==> src/rtl/partition_sequencer.sv <==
// Cycle sequencer: steps the emulated clock once every participating gate has
// finished tx and rx; bounded or free-running runs, graceful stop, watchdog.
module partition_sequencer #(
  parameter int GATE_NUMBER   = 4,
  parameter int CYCLE_WIDTH   = 16,
  parameter int TIMEOUT_WIDTH = 12
) (
  input  logic                     i_clk,
  input  logic                     i_rst,
  input  logic                     i_start,
  input  logic                     i_stop,
  input  logic [CYCLE_WIDTH-1:0]   i_cycles,
  input  logic [TIMEOUT_WIDTH-1:0] i_timeout,
  input  logic [GATE_NUMBER-1:0]   i_gate_mask,
  input  logic [GATE_NUMBER-1:0]   i_tx_ready,
  input  logic [GATE_NUMBER-1:0]   i_rx_ready,
  output logic                     o_gen_sync,
  output logic                     o_tx_start,
  output logic                     o_rx_pull,
  output logic                     o_clock,
  output logic                     o_busy,
  output logic                     o_done,
  output logic                     o_timeout_err,
  output logic [GATE_NUMBER-1:0]   o_stall_gates,
  output logic [CYCLE_WIDTH-1:0]   o_cycle_count
);

  typedef enum logic [2:0] {
    S_IDLE, S_PRIME, S_WAIT, S_STEP, S_DONE, S_ERROR
  } state_t;

  state_t                   state, state_nx;
  logic [CYCLE_WIDTH-1:0]   target, count_inc;
  logic [TIMEOUT_WIDTH-1:0] wait_cnt, wait_inc;
  logic [GATE_NUMBER-1:0]   gate_ok;
  logic                     all_ready;
  logic                     start_run, clr_wait, inc_wait, step_cnt, trip;

  // A masked-out gate always counts as ready, so an empty mask never blocks.
  for (genvar g = 0; g < GATE_NUMBER; g++) begin : g_gate
    assign gate_ok[g] = (i_tx_ready[g] & i_rx_ready[g]) | ~i_gate_mask[g];
  end
  assign all_ready = &gate_ok;

  assign count_inc = o_cycle_count + CYCLE_WIDTH'(1);
  assign wait_inc  = wait_cnt + TIMEOUT_WIDTH'(1);

  always_comb begin
    state_nx   = state;
    o_gen_sync = 1'b0;
    o_tx_start = 1'b0;
    o_rx_pull  = 1'b0;
    o_clock    = 1'b0;
    o_busy     = 1'b1;
    o_done     = 1'b0;
    start_run  = 1'b0;
    clr_wait   = 1'b0;
    inc_wait   = 1'b0;
    step_cnt   = 1'b0;
    trip       = 1'b0;
    case (state)
      S_IDLE: begin
        o_gen_sync = 1'b1;
        o_busy     = 1'b0;
        if (i_start) begin
          state_nx  = S_PRIME;
          start_run = 1'b1;
        end
      end
      S_PRIME: begin
        o_tx_start = 1'b1;
        clr_wait   = 1'b1;
        state_nx   = S_WAIT;
      end
      S_WAIT: begin
        if (i_stop)          state_nx = S_DONE;
        else if (all_ready)  state_nx = S_STEP;
        else if (i_timeout != '0 && wait_inc == i_timeout) begin
          state_nx = S_ERROR;
          trip     = 1'b1;
        end else inc_wait = 1'b1;
      end
      S_STEP: begin
        o_tx_start = 1'b1;
        o_rx_pull  = 1'b1;
        o_clock    = 1'b1;
        step_cnt   = 1'b1;
        // The step in flight is always counted, even when a stop arrives now.
        if (i_stop || (target != '0 && count_inc == target)) state_nx = S_DONE;
        else begin
          state_nx = S_WAIT;
          clr_wait = 1'b1;
        end
      end
      S_DONE: begin
        o_done   = 1'b1;
        state_nx = S_IDLE;
      end
      S_ERROR: state_nx = S_IDLE;
      default: state_nx = S_IDLE;
    endcase
  end

  always_ff @(posedge i_clk) begin
    if (i_rst) begin
      state         <= S_IDLE;
      target        <= '0;
      wait_cnt      <= '0;
      o_cycle_count <= '0;
      o_timeout_err <= 1'b0;
      o_stall_gates <= '0;
    end else begin
      state <= state_nx;
      if (start_run) begin
        target        <= i_cycles;
        o_cycle_count <= '0;
        o_timeout_err <= 1'b0;
        o_stall_gates <= '0;
      end
      if (clr_wait)      wait_cnt <= '0;
      else if (inc_wait) wait_cnt <= wait_inc;
      if (step_cnt) o_cycle_count <= count_inc;
      if (trip) begin
        o_timeout_err <= 1'b1;
        o_stall_gates <= i_gate_mask & ~(i_tx_ready & i_rx_ready);
      end
    end
  end

endmodule

==> config.mk <==
export PLATFORM = asap7
export DESIGN_NAME = partition_sequencer
export DESIGN_NICKNAME = d
export VERILOG_FILES = /design/src/rtl/partition_sequencer.sv
export SDC_FILE = /design/constraint.sdc
export NUM_CORES = 1
export LEC_CHECK = 0
export ABC_AREA = 1
export BUFFER_PORTS_ARGS = -buffer_cell BUFx4_ASAP7_75t_R
export CORE_UTILIZATION = 55
export CORNER = TC
export CTS_BUF_LIST = BUFx4_ASAP7_75t_R BUFx8_ASAP7_75t_R
export DETAILED_ROUTE_END_ITERATION = 7
export HOLD_SLACK_MARGIN = 6.0
export PLACE_DENSITY_LB_ADDON = 0.15
export SYNTH_ARGS = -nofsm -noshare
export SYNTH_HDL_FRONTEND = slang
export SYNTH_SLANG_ARGS = --single-unit
==> constraint.sdc <==
# times in ps, capacitances in fF
create_clock -name i_clk -period 810 [get_ports i_clk]
set_input_delay 0 -clock i_clk [delete_from_list [all_inputs] [get_ports i_clk]]
set_output_delay 0 -clock i_clk [all_outputs]
set_load 1 [all_outputs]
==> results of run 1 <==
==> flip-flops by register name, summed over array words and instances (netlist names) <==
| register | count |
|---|---|
| o_cycle_count | 16 |
| target | 16 |
| wait_cnt | 12 |
| o_stall_gates | 4 |
| state | 3 |
| o_timeout_err | 1 |
==> kinds of logic after synthesis <==
| group | synth area share, % |
|---|---|
| compound gates | 23.8 |
| xor+xnor | 9.81 |
| simple gates | 30.8 |
| flops | 27.9 |
| buf+inv | 7.72 |
==> final timing paths <==
check,start,endpoint
min,i_start,state[0]$_SDFFE_PP0P_
max,wait_cnt[0]$_SDFFE_PP0P_,wait_cnt[0]$_SDFFE_PP0P_
max reg2reg,wait_cnt[0]$_SDFFE_PP0P_,wait_cnt[0]$_SDFFE_PP0P_
min reg2reg,target[10]$_SDFFE_PP0P_,target[10]$_SDFFE_PP0P_
==> report_power, final <==
part / internal (W) / switching [W] / leakage [nW] / total (W)
clock network: 0.0000197 / 0.0000235 / 1.07 / 0.0000432
logic: 0.0000327 / 0.0000342 / 50.4 / 0.0000669
registers: 0.0000836 / 0.00000571 / 11.5 / 0.0000893
==> routing by layer <==
metal  track usage (%)  part of all wire (%)  routed length [um]  vias to the layer above
M1                   -                     -                   -                     1677
M2                19.1                    36                 365                     2090
M3                20.7                    52                 522                      170
M4                2.79                   7.5                  76                       42
M5                2.35                   4.2                  42                        0
M6                   0                     0                   0                        0
M7                   0                     0                   0                        -
==> final cells by class <==
class,instances,area (um2)
Sequential cell,52,15.2
Timing Repair Buffer,137,12.0
Multi-Input combinational cell,311,35.1
Clock buffer,8,0.889
Fill cell,494,27.9
Inverter,62,2.90
Tap cell,72,2.10
==> stage by stage <==
step	util, %	hold WS [ps]	area (um2)	cells	total power, W
6_report	70.9	8.46	68.1	642	0.000199
5_1_grt	70.9	8.05	68.1	642	0.000206
4_1_cts	70.9	8.40	68.1	642	0.000200
3_5_place_dp	65.0	29.3	62.4	568	0.000153
3_3_place_gp	65.0	29.1	62.4	568	0.000152
2_1_floorplan	-	7.03	54.4	440	0.000140
==> worst reg2reg max path, delay by kind of cell, from the launching register on <==
family          cells  stage delay, ps
simple gates        7             204
compound gates      4             147
flops               1              79
buf+inv             1              45
==> cells in the mapped netlist <==
library cell  count  area share [%]
AO21x1            8             1.3
NAND2x1          61             9.8
BUFx6f            2            0.54
AND2x2           25             4.0
AOI21x1          46             9.9
OA211x2           6             1.3
OR4x1             2            0.38
BUFx3             1            0.16
XOR2x2           24             7.1
INVx2             1            0.11
OR3x1             4            0.64
INVx6             1            0.21
OAI21x1          24             5.1
INVx1            59             4.7
NAND3x2           2             1.1
OR2x2             2            0.32
INVx8             1            0.27
XNOR2x2           6             1.8
DFFHQNx1         52              28
BUFx2            11             1.5
OA21x2           16             3.0
NAND2x2           4             1.1
NOR3x2            2             1.1
AND3x1            5            0.80
AND4x1            1            0.19
OR2x4             1            0.21
NOR2x2            5             1.3
XOR2x1            3            0.96
NOR3x1            9             2.7
NAND3x1           6             1.8
BUFx4f            1            0.21
NOR2x1           34             5.5
AO32x1           15             3.2
==> results_dict.tcl, run 1 <==
set metrics [dict create \
    io_buffers 70 \
    required_ps 857 \
    critPathMaxStageDelay_ps 90 \
    slowest_stage "OAI21x1" \
    cts-root-buf "BUFx4" \
    grt_pass1_wl_um 1730 \
    num_io_pins 71 \
    postLayoutSetupSlackWorst_ps 324 \
    min_period_ps 486 \
    worstHoldPathType "input port to flip-flop" \
    ir_worst_vdd_uv 1460 \
    crit_cells 12 \
    post_cts_resized 0 \
    end_kind "flip-flop" \
    drive_above_1_share_pct 42.3 \
    yosysWarnings 1 \
    place_hpwl_um 759 \
    clk_latency_ps 59 \
    avgRoutedWirePerCell_um 1.57 \
    syn-mean-instance-area_um2 0.124 \
    routed_wl_um 1010 \
    cpLargestDelayFamily "simple AND/OR/NAND/NOR gates" \
    clock-sinks 52 \
    die_h_um 11.9 \
    core-area_um2 96.1 \
    skew_ps 4.23 \
    die_area_um2 143 \
    crit_chain "NOR2x2 -> NAND3x2 -> NOR3x2 -> NAND3x2 -> NOR2x2 -> AO21x1 -> AOI21x1 -> NOR2x1 -> OAI21x1 -> INVx6 -> OR2x2 -> AOI21x1" \
    dr.pass1.iters 3 \
    path_buf_inv 1 \
    power_density_mw_per_mm2 2930 \
    htree_num_levels 2 \
    slew_headroom_pct 32.3 \
    worst_r2r_path_depth 12 \
    cts_tree "done" \
    hold_violations 0 \
    netlist_instances 440 \
    cts_setup_buffers 0 \
    cts_buffer_depth 2 \
    dr_total_vias 3979 \
    synth-seq-cells 52 \
    worstPathMaxFanout 17 \
    final_cell_mix "BUFx4 (77), BUFx2 (66), NAND2x1 (61)" \
    drtIter0Drc 94 \
    fp-row-count 36 \
    worstHoldPathCells 5 \
    p_leak_nw 63.0 \
    setup_viol 0 \
    dp_slack_ps 327 \
    routed_via_density 6.20 \
    rsz0062_at_grt "no" \
    synth.net_count 484 \
    fmax_mhz 2060 \
    initial_core_util_pct 56.6 \
    nets 613 \
    outcome "finished, final reports clean" \
    fp.dieW_um 11.9 \
    antenna_cells 0 \
    hold_buffers 66 \
    final_common_cell "BUFx4" \
    clkTransAtPathRegs_ps 28 \
    arrival_ps 533 \
    cts_buffers 5 \
    ys_seq_area_share_pct 27.9 \
    grtUsageTotal_pct 9.31 \
    grt_max_degree 34 \
    critPathLaunchType "flip-flop" \
    grt.overflow.total 0 \
    synthToLayoutAreaGrowth_pct 25.2 \
    cap_viol_max_count 0 \
    final_antenna_net_count 0 \
    final.setup.tns_ps 0 \
    synth_cell_types 33 \
    worst_pin_slew_ps 217 \
    syn-cell-area_um2 54.4 \
    maxSlewViolCount 0 \
    route.detailed.drc 0 \
    finalCritPeriodShare_pct 60.0 \
    critPathKind "flip-flop to flip-flop" \
    rrSetupSlack_ps 324 \
    place_congestion 0.504 \
    first_global_vias 4070 \
]
No activity file was read; power rests on OpenSTA's default activity.
==> run 2: changes to the inputs <==
ABC_AREA = 0   (was 1)
clock period = 510 ps   (was 810 ps; I/O delays follow)
==> run 2 against run 1 <==
Against the previous run: routed wire length is 12% higher; register-to-register slack got worse by 300 ps; utilization down 0.44 points; via count increased by 6.8%; sequential power up 53%; synthesized cell count shrank 3.9%; non-clock buffer count decreased by 11; global-route usage is 0.77 points higher; clock power up 55%; flip-flop and latch count stayed put.
==> results_dict.tcl, run 2 <==
set metrics [dict create \
    synth.net_count 467 \
    skew_ps 4.92 \
    reg_top3 "o_cycle_count x16, target x16, wait_cnt x12" \
    top_usage_layer "M2" \
    synth-async-reset-ratio_pct 0 \
    worstHoldPathCells 6 \
    clock-sinks 52 \
    htree_num_levels 2 \
    yosysMostFrequentCell "DFFHQNx1" \
    end_kind "flip-flop" \
    fp.dieW_um 11.8 \
    min_period_ps 483 \
    fin_area_um2 64.8 \
    slowest_stage "OR5x1" \
    fp-row-count 35 \
    holdPathEnd "o_stall_gates[0]$_SDFFE_PP0P_" \
    drtIter0Drc 68 \
    worstHoldPathType "input port to flip-flop" \
    nets 573 \
    synth_common_cells "DFFHQNx1 (52), INVx1 (42), NAND2x1 (34), OA211x2 (34), OR3x1 (29)" \
    drive_above_1_share_pct 48.5 \
    worst_path_most_repeated_cell "OR5x1" \
    arrival_ps 534 \
    postPlaceCellArea_um2 60.2 \
    dominantRegCellSynth "DFFHQNx1" \
    worst_r2r_path_depth 10 \
    hold_buffers 47 \
    required_ps 560 \
    hold_violations 0 \
    rrSetupSlack_ps 27 \
    crit_chain "OR5x1 -> OR5x1 -> XNOR2x1 -> OR5x1 -> OR5x1 -> NOR2x1 -> AND3x1 -> BUFx2 -> OA21x2 -> BUFx2" \
    netlist_instances 423 \
    first_global_vias 3928 \
    cap_viol_max_count 0 \
    die_area_um2 138 \
    crit_start "wait_cnt[2]$_SDFFE_PP0P_" \
    cts-root-buf "BUFx4" \
    critPathMaxStageDelay_ps 76 \
    outcome "finished, final reports clean" \
    p_leak_nw 61.5 \
    rsz0062_at_grt "no" \
    final.setup.tns_ps 0 \
    critPathKind "flip-flop to flip-flop" \
    grtUsageTotal_pct 10.1 \
    io_buffers 70 \
    ys_top_cells_by_area "DFFHQNx1 (29%), XNOR2x2 (8.6%), OA211x2 (7.6%), NAND2x1 (5.7%), OR3x1 (4.8%)" \
    syn-cell-area_um2 52.5 \
    yosysTopAreaCellShare_pct 28.9 \
    cts_buffer_depth 2 \
    dr.pass1.iters 4 \
    syn-mean-instance-area_um2 0.124 \
    die_h_um 11.8 \
    place_congestion 0.591 \
    clkTransAtPathRegs_ps 33 \
    worstPathMaxFanout 7 \
    fmax_mhz 2070 \
    cts_buffers 5 \
    maxSlewViolCount 0 \
    synth-seq-cells 52 \
    finalCritPeriodShare_pct 94.8 \
    cts_setup_buffers 0 \
    globalRoutem2Util_pct 22.3 \
    grt.overflow.total 0 \
    yosysWarnings 1 \
    final_common_cell "BUFx4" \
    r2r-end "o_stall_gates[3]$_SDFFE_PP0P_" \
    synth_largest_area_cell "DFFHQNx1" \
    cts_tree "done" \
    num_io_pins 71 \
    post_cts_resized 0 \
    place_hpwl_um 828 \
    grtUsagem4_pct 2.95 \
    hold_start "i_rx_ready[0]" \
    slew_headroom_pct 52.7 \
    synthToLayoutAreaGrowth_pct 23.4 \
    routed_via_density 7.08 \
    grt_max_degree 32 \
    avgRoutedWirePerCell_um 1.88 \
    dr_total_vias 4249 \
    ir_worst_vdd_uv 2060 \
    synth_cell_types 33 \
    antenna_cells 0 \
    final_antenna_net_count 0 \
    r2r-start "wait_cnt[2]$_SDFFE_PP0P_" \
    route.detailed.drc 0 \
    worst_pin_slew_ps 151 \
    ys_seq_area_share_pct 28.9 \
    initial_core_util_pct 57.1 \
    routed_wl_um 1130 \
    final_cell_mix "BUFx4 (75), DFFHQNx1 (52), BUFx2 (48)" \
    power_density_mw_per_mm2 4480 \
    use_m3_pct 21.5 \
    grt_pass1_wl_um 1830 \
    core-area_um2 91.9 \
    setup_viol 0 \
    critPathLaunchType "flip-flop" \
    clk_latency_ps 61 \
    nFillCells 473 \
]
## run 2: changes by cell type in the layout (fill, tap and decap cells not counted), sizes merged, moves of 11 or more
cell / change
OA211: +28
XOR2: -19
NOR2: -26
AO32: -14
INV: -18
AND2: -14
NAND2: -31
AND3: +11
OR4: +11
OR3: +25
XNOR2: +23
OR2: +13
BUF: -14
AOI21: -31
## run 2: worst max path at each step
stage / end / slack [ps]
final: o_stall_gates[3]$_SDFFE_PP0P_ / 27
after global routing: o_stall_gates[3]$_SDFFE_PP0P_ / 16
after CTS: o_stall_gates[3]$_SDFFE_PP0P_ / 30
after detailed placement: wait_cnt[6]$_SDFFE_PP0P_ / 36
after global placement: wait_cnt[5]$_SDFFE_PP0P_ / 42
after floorplan: state[2]$_SDFFE_PP0P_ / 62
## run 2: worst max-delay path: cells and delay by family, from the launching register on
kind,cells,cell delay (ps)
AOI/OAI and AO/OA,1,19
xor gates and xnor gates,1,26
buffers and inverters,2,36
and+or+nand+nor,6,316
DFF,1,73
## run 2: layout make-up
class	instances	area, um2	area share (%)
Clock buffer	5	0.510	0.788
Clock inverter	3	0.525	0.810
Inverter	42	1.84	2.84
Multi-Input combinational cell	302	33.3	51.5
Sequential cell	52	15.2	23.4
Tap cell	70	2.04	3.15
Timing Repair Buffer	126	11.3	17.5
## run 2: metrics by stage
step / std cells / hold WS (ps) / power, W / util, % / setup WS, ps
global placement: 544 / 35.2 / 0.000222 / 65.6 / 42.1
detailed placement: 544 / 36.4 / 0.000223 / 65.6 / 36.0
floorplan: 423 / 8.76 / 0.000205 / - / 62.2
CTS: 599 / 6.53 / 0.000290 / 70.4 / 30.3
global route: 600 / 6.24 / 0.000298 / 70.5 / 15.7
finish: 600 / 7.57 / 0.000290 / 70.5 / 26.5
## run 2: logic make-up (layout without fill, tap and decap cells)
logic type	count (synthesis)	after routing	synth area share, %
AO/OA/AOI/OAI	108	108	23.7
XOR/XNOR	37	37	11.3
adder cells (fa/ha/maj)	1	1	0.250
buffers and inverters	69	176	7.56
flip-flops	52	52	28.9
AND/OR/NAND/NOR	156	156	28.3
## run 2: power breakdown
part | switching, W | total (W) | internal, W | leakage (nW)
combinational | 0.0000361 | 0.0000859 | 0.0000497 | 49.0
clock | 0.0000450 | 0.0000670 | 0.0000221 | 0.995
sequential | 0.00000837 | 0.000137 | 0.000129 | 11.5
## run 2: layer usage
metal | wire length [um] | share of wire, %
M2 | 427 | 38
M3 | 565 | 50
M4 | 104 | 9.2
M5 | 27 | 2.4
M6 | 0 | 0
M7 | 0 | 0
==> run 3: changes to the inputs <==
==> constraint.sdc (replaced) <==
# times in ps, capacitances in fF
create_clock -name i_clk -period 510 [get_ports i_clk]
set_input_delay 76.5 -clock i_clk [delete_from_list [all_inputs] [get_ports i_clk]]
set_output_delay 76.5 -clock i_clk [all_outputs]
set_load 1 [all_outputs]
==> run 3 against run 2 <==
Against the previous run: sequential share of layout area increased by 1.4 points; critical endpoint is now wait_cnt[7]$_SDFFE_PP0P_; setup slack gained 4.6 ps; first-iteration DRC count increased by 38%; register-to-register slack improved by 5 ps; combinational power fell by 6.2%; hold slack gained 36 ps; sequential power about the same; non-clock buffer count down 47; largest cell class unchanged.
==> results_dict.tcl, run 3 (same netlist as run 2, synthesis figures left out) <==
set metrics [dict create \
    outcome "finished, final reports clean" \
    arrival_ps 536 \
    place_congestion 0.585 \
    cts_buffers 5 \
    routed_wl_um 1080 \
    final.setup.tns_ps 0 \
    final_cell_mix "BUFx4 (77), DFFHQNx1 (52), INVx1 (42)" \
    power_density_mw_per_mm2 4690 \
    cts_tree "done" \
    intPower_w 0.000206 \
    first_global_vias 3795 \
    power_frac_comb_pct 28.1 \
    final_antenna_net_count 0 \
    worst_pin_slew_ps 155 \
    skew_ps 5.55 \
    antenna_cells 0 \
    setup_viol 0 \
    m4WireLength_um 112 \
    post_cts_resized 0 \
    m2_length_um 421 \
    avgRoutedWirePerCell_um 1.95 \
    dr_total_vias 3971 \
    finalNonFillerCells 553 \
    nets 526 \
    cts-root-buf "BUFx4" \
    clk_latency_ps 61 \
    crit_chain "OR5x1 -> OR5x1 -> XNOR2x1 -> OR5x1 -> OR5x1 -> NAND3x2 -> BUFx3 -> OAI21x1 -> OA211x2" \
    dr_wl_m3_um 516 \
    worstPathMaxFanout 11 \
    grtUsageTotal_pct 9.66 \
    nFillCells 510 \
    drive_above_1_share_pct 43.5 \
    hold_buffers 0 \
    io_buffers 70 \
    p_clk_share_pct 24.1 \
    placedCellCount 545 \
    p_sw_w 0.0000807 \
    fmax_mhz 2090 \
    power_frac_seq_pct 47.8 \
    p_leak_nw 57.9 \
    reg_top3 "o_cycle_count x16, target x16, wait_cnt x12" \
    ir_worst_vdd_uv 1660 \
    core-area_um2 91.9 \
    required_ps 568 \
    cts_buffer_depth 2 \
    end_kind "flip-flop" \
    htree_num_levels 2 \
    initial_core_util_pct 57.1 \
    whs_ps 44.0 \
    routed_via_density 7.18 \
    die_h_um 11.8 \
    slowest_stage "DFFHQNx1" \
    slew_headroom_pct 51.5 \
    switching_share_pct 28.1 \
    num_io_pins 71 \
    fp-row-count 35 \
    min_period_ps 479 \
    clock-sinks 52 \
    route.detailed.drc 0 \
    highest_layer "M5" \
    critPathLaunchType "flip-flop" \
    dr.pass1.iters 4 \
    worstHoldPathType "input port to flip-flop" \
    cts_setup_buffers 0 \
    hold_violations 0 \
    place_hpwl_um 842 \
    grt.overflow.total 0 \
    rsz0062_at_grt "no" \
    finalCritPeriodShare_pct 93.9 \
    worst_path_most_repeated_cell "OR5x1" \
    grt_max_degree 32 \
    register_area_um2 15.2 \
    drtIter0Drc 94 \
    fp.dieW_um 11.8 \
    die_area_um2 138 \
    grt_pass1_wl_um 1750 \
    clkTransAtPathRegs_ps 31 \
    critPathKind "flip-flop to flip-flop" \
    cap_viol_max_count 0 \
    synthToLayoutAreaGrowth_pct 16.6 \
    critPathMaxStageDelay_ps 76 \
    final_common_cell "BUFx4" \
    multi_input_area_um2 33.3 \
    maxSlewViolCount 0 \
]
-- run 3: cell type report --
type                       instances  share of cell area (%)
clock buffer                       8                    1.45
inverter                          42                    3.00
timing repair buffer              79                    13.0
sequential                        52                    24.8
tap                               70                    3.33
multi-input combinational        302                    54.5
-- run 3: worst max-delay path, delay by kind of cell, from the launching register on --
| family | cells | cell delay [ps] |
|---|---|---|
| compound gates | 2 | 50 |
| buf+inv | 1 | 38 |
| xor+xnor | 1 | 26 |
| flops | 1 | 76 |
| simple gates | 5 | 285 |
-- run 3: final timing paths --
kind                                 start                              to  slack (ps)  cells past startpoint
min reg2reg  o_stall_gates[2]$_SDFFE_PP0P_   o_stall_gates[2]$_SDFFE_PP0P_          67                      2
max               wait_cnt[0]$_SDFFE_PP0P_        wait_cnt[7]$_SDFFE_PP0P_          31                      9
min                                  i_rst  o_cycle_count[10]$_SDFFE_PP0P_          44                      2
max reg2reg       wait_cnt[0]$_SDFFE_PP0P_        wait_cnt[7]$_SDFFE_PP0P_          31                      9
-- run 3: metal layers --
layer / global-route usage [%] / up-vias
M1: - / 1591
M2: 22.1 / 2136
M3: 19.6 / 210
M4: 3.36 / 34
M5: 1.94 / 0
M6: 0 / 0
M7: 0 / -
-- run 3: power by group through the flow --
stage	Clock [W]	Sequential, W	Combinational, W
after floorplan	0	0.000140	0.0000647
after global placement	0	0.000143	0.0000794
after detailed placement	0	0.000142	0.0000804
after CTS	0.0000703	0.000137	0.0000805
after global routing	0.0000736	0.000138	0.0000842
final	0.0000691	0.000137	0.0000806
-- run 3: metrics by stage --
stage,worst slack [ps],area (um2),utilization (%),total power [W]
after CTS,33.6,61.2,66.6,0.000288
final,31.1,61.2,66.6,0.000287
after global placement,41.0,60.3,65.7,0.000222
after global routing,19.3,61.2,66.6,0.000296
after floorplan,62.2,52.5,-,0.000205
after detailed placement,37.1,60.3,65.7,0.000223
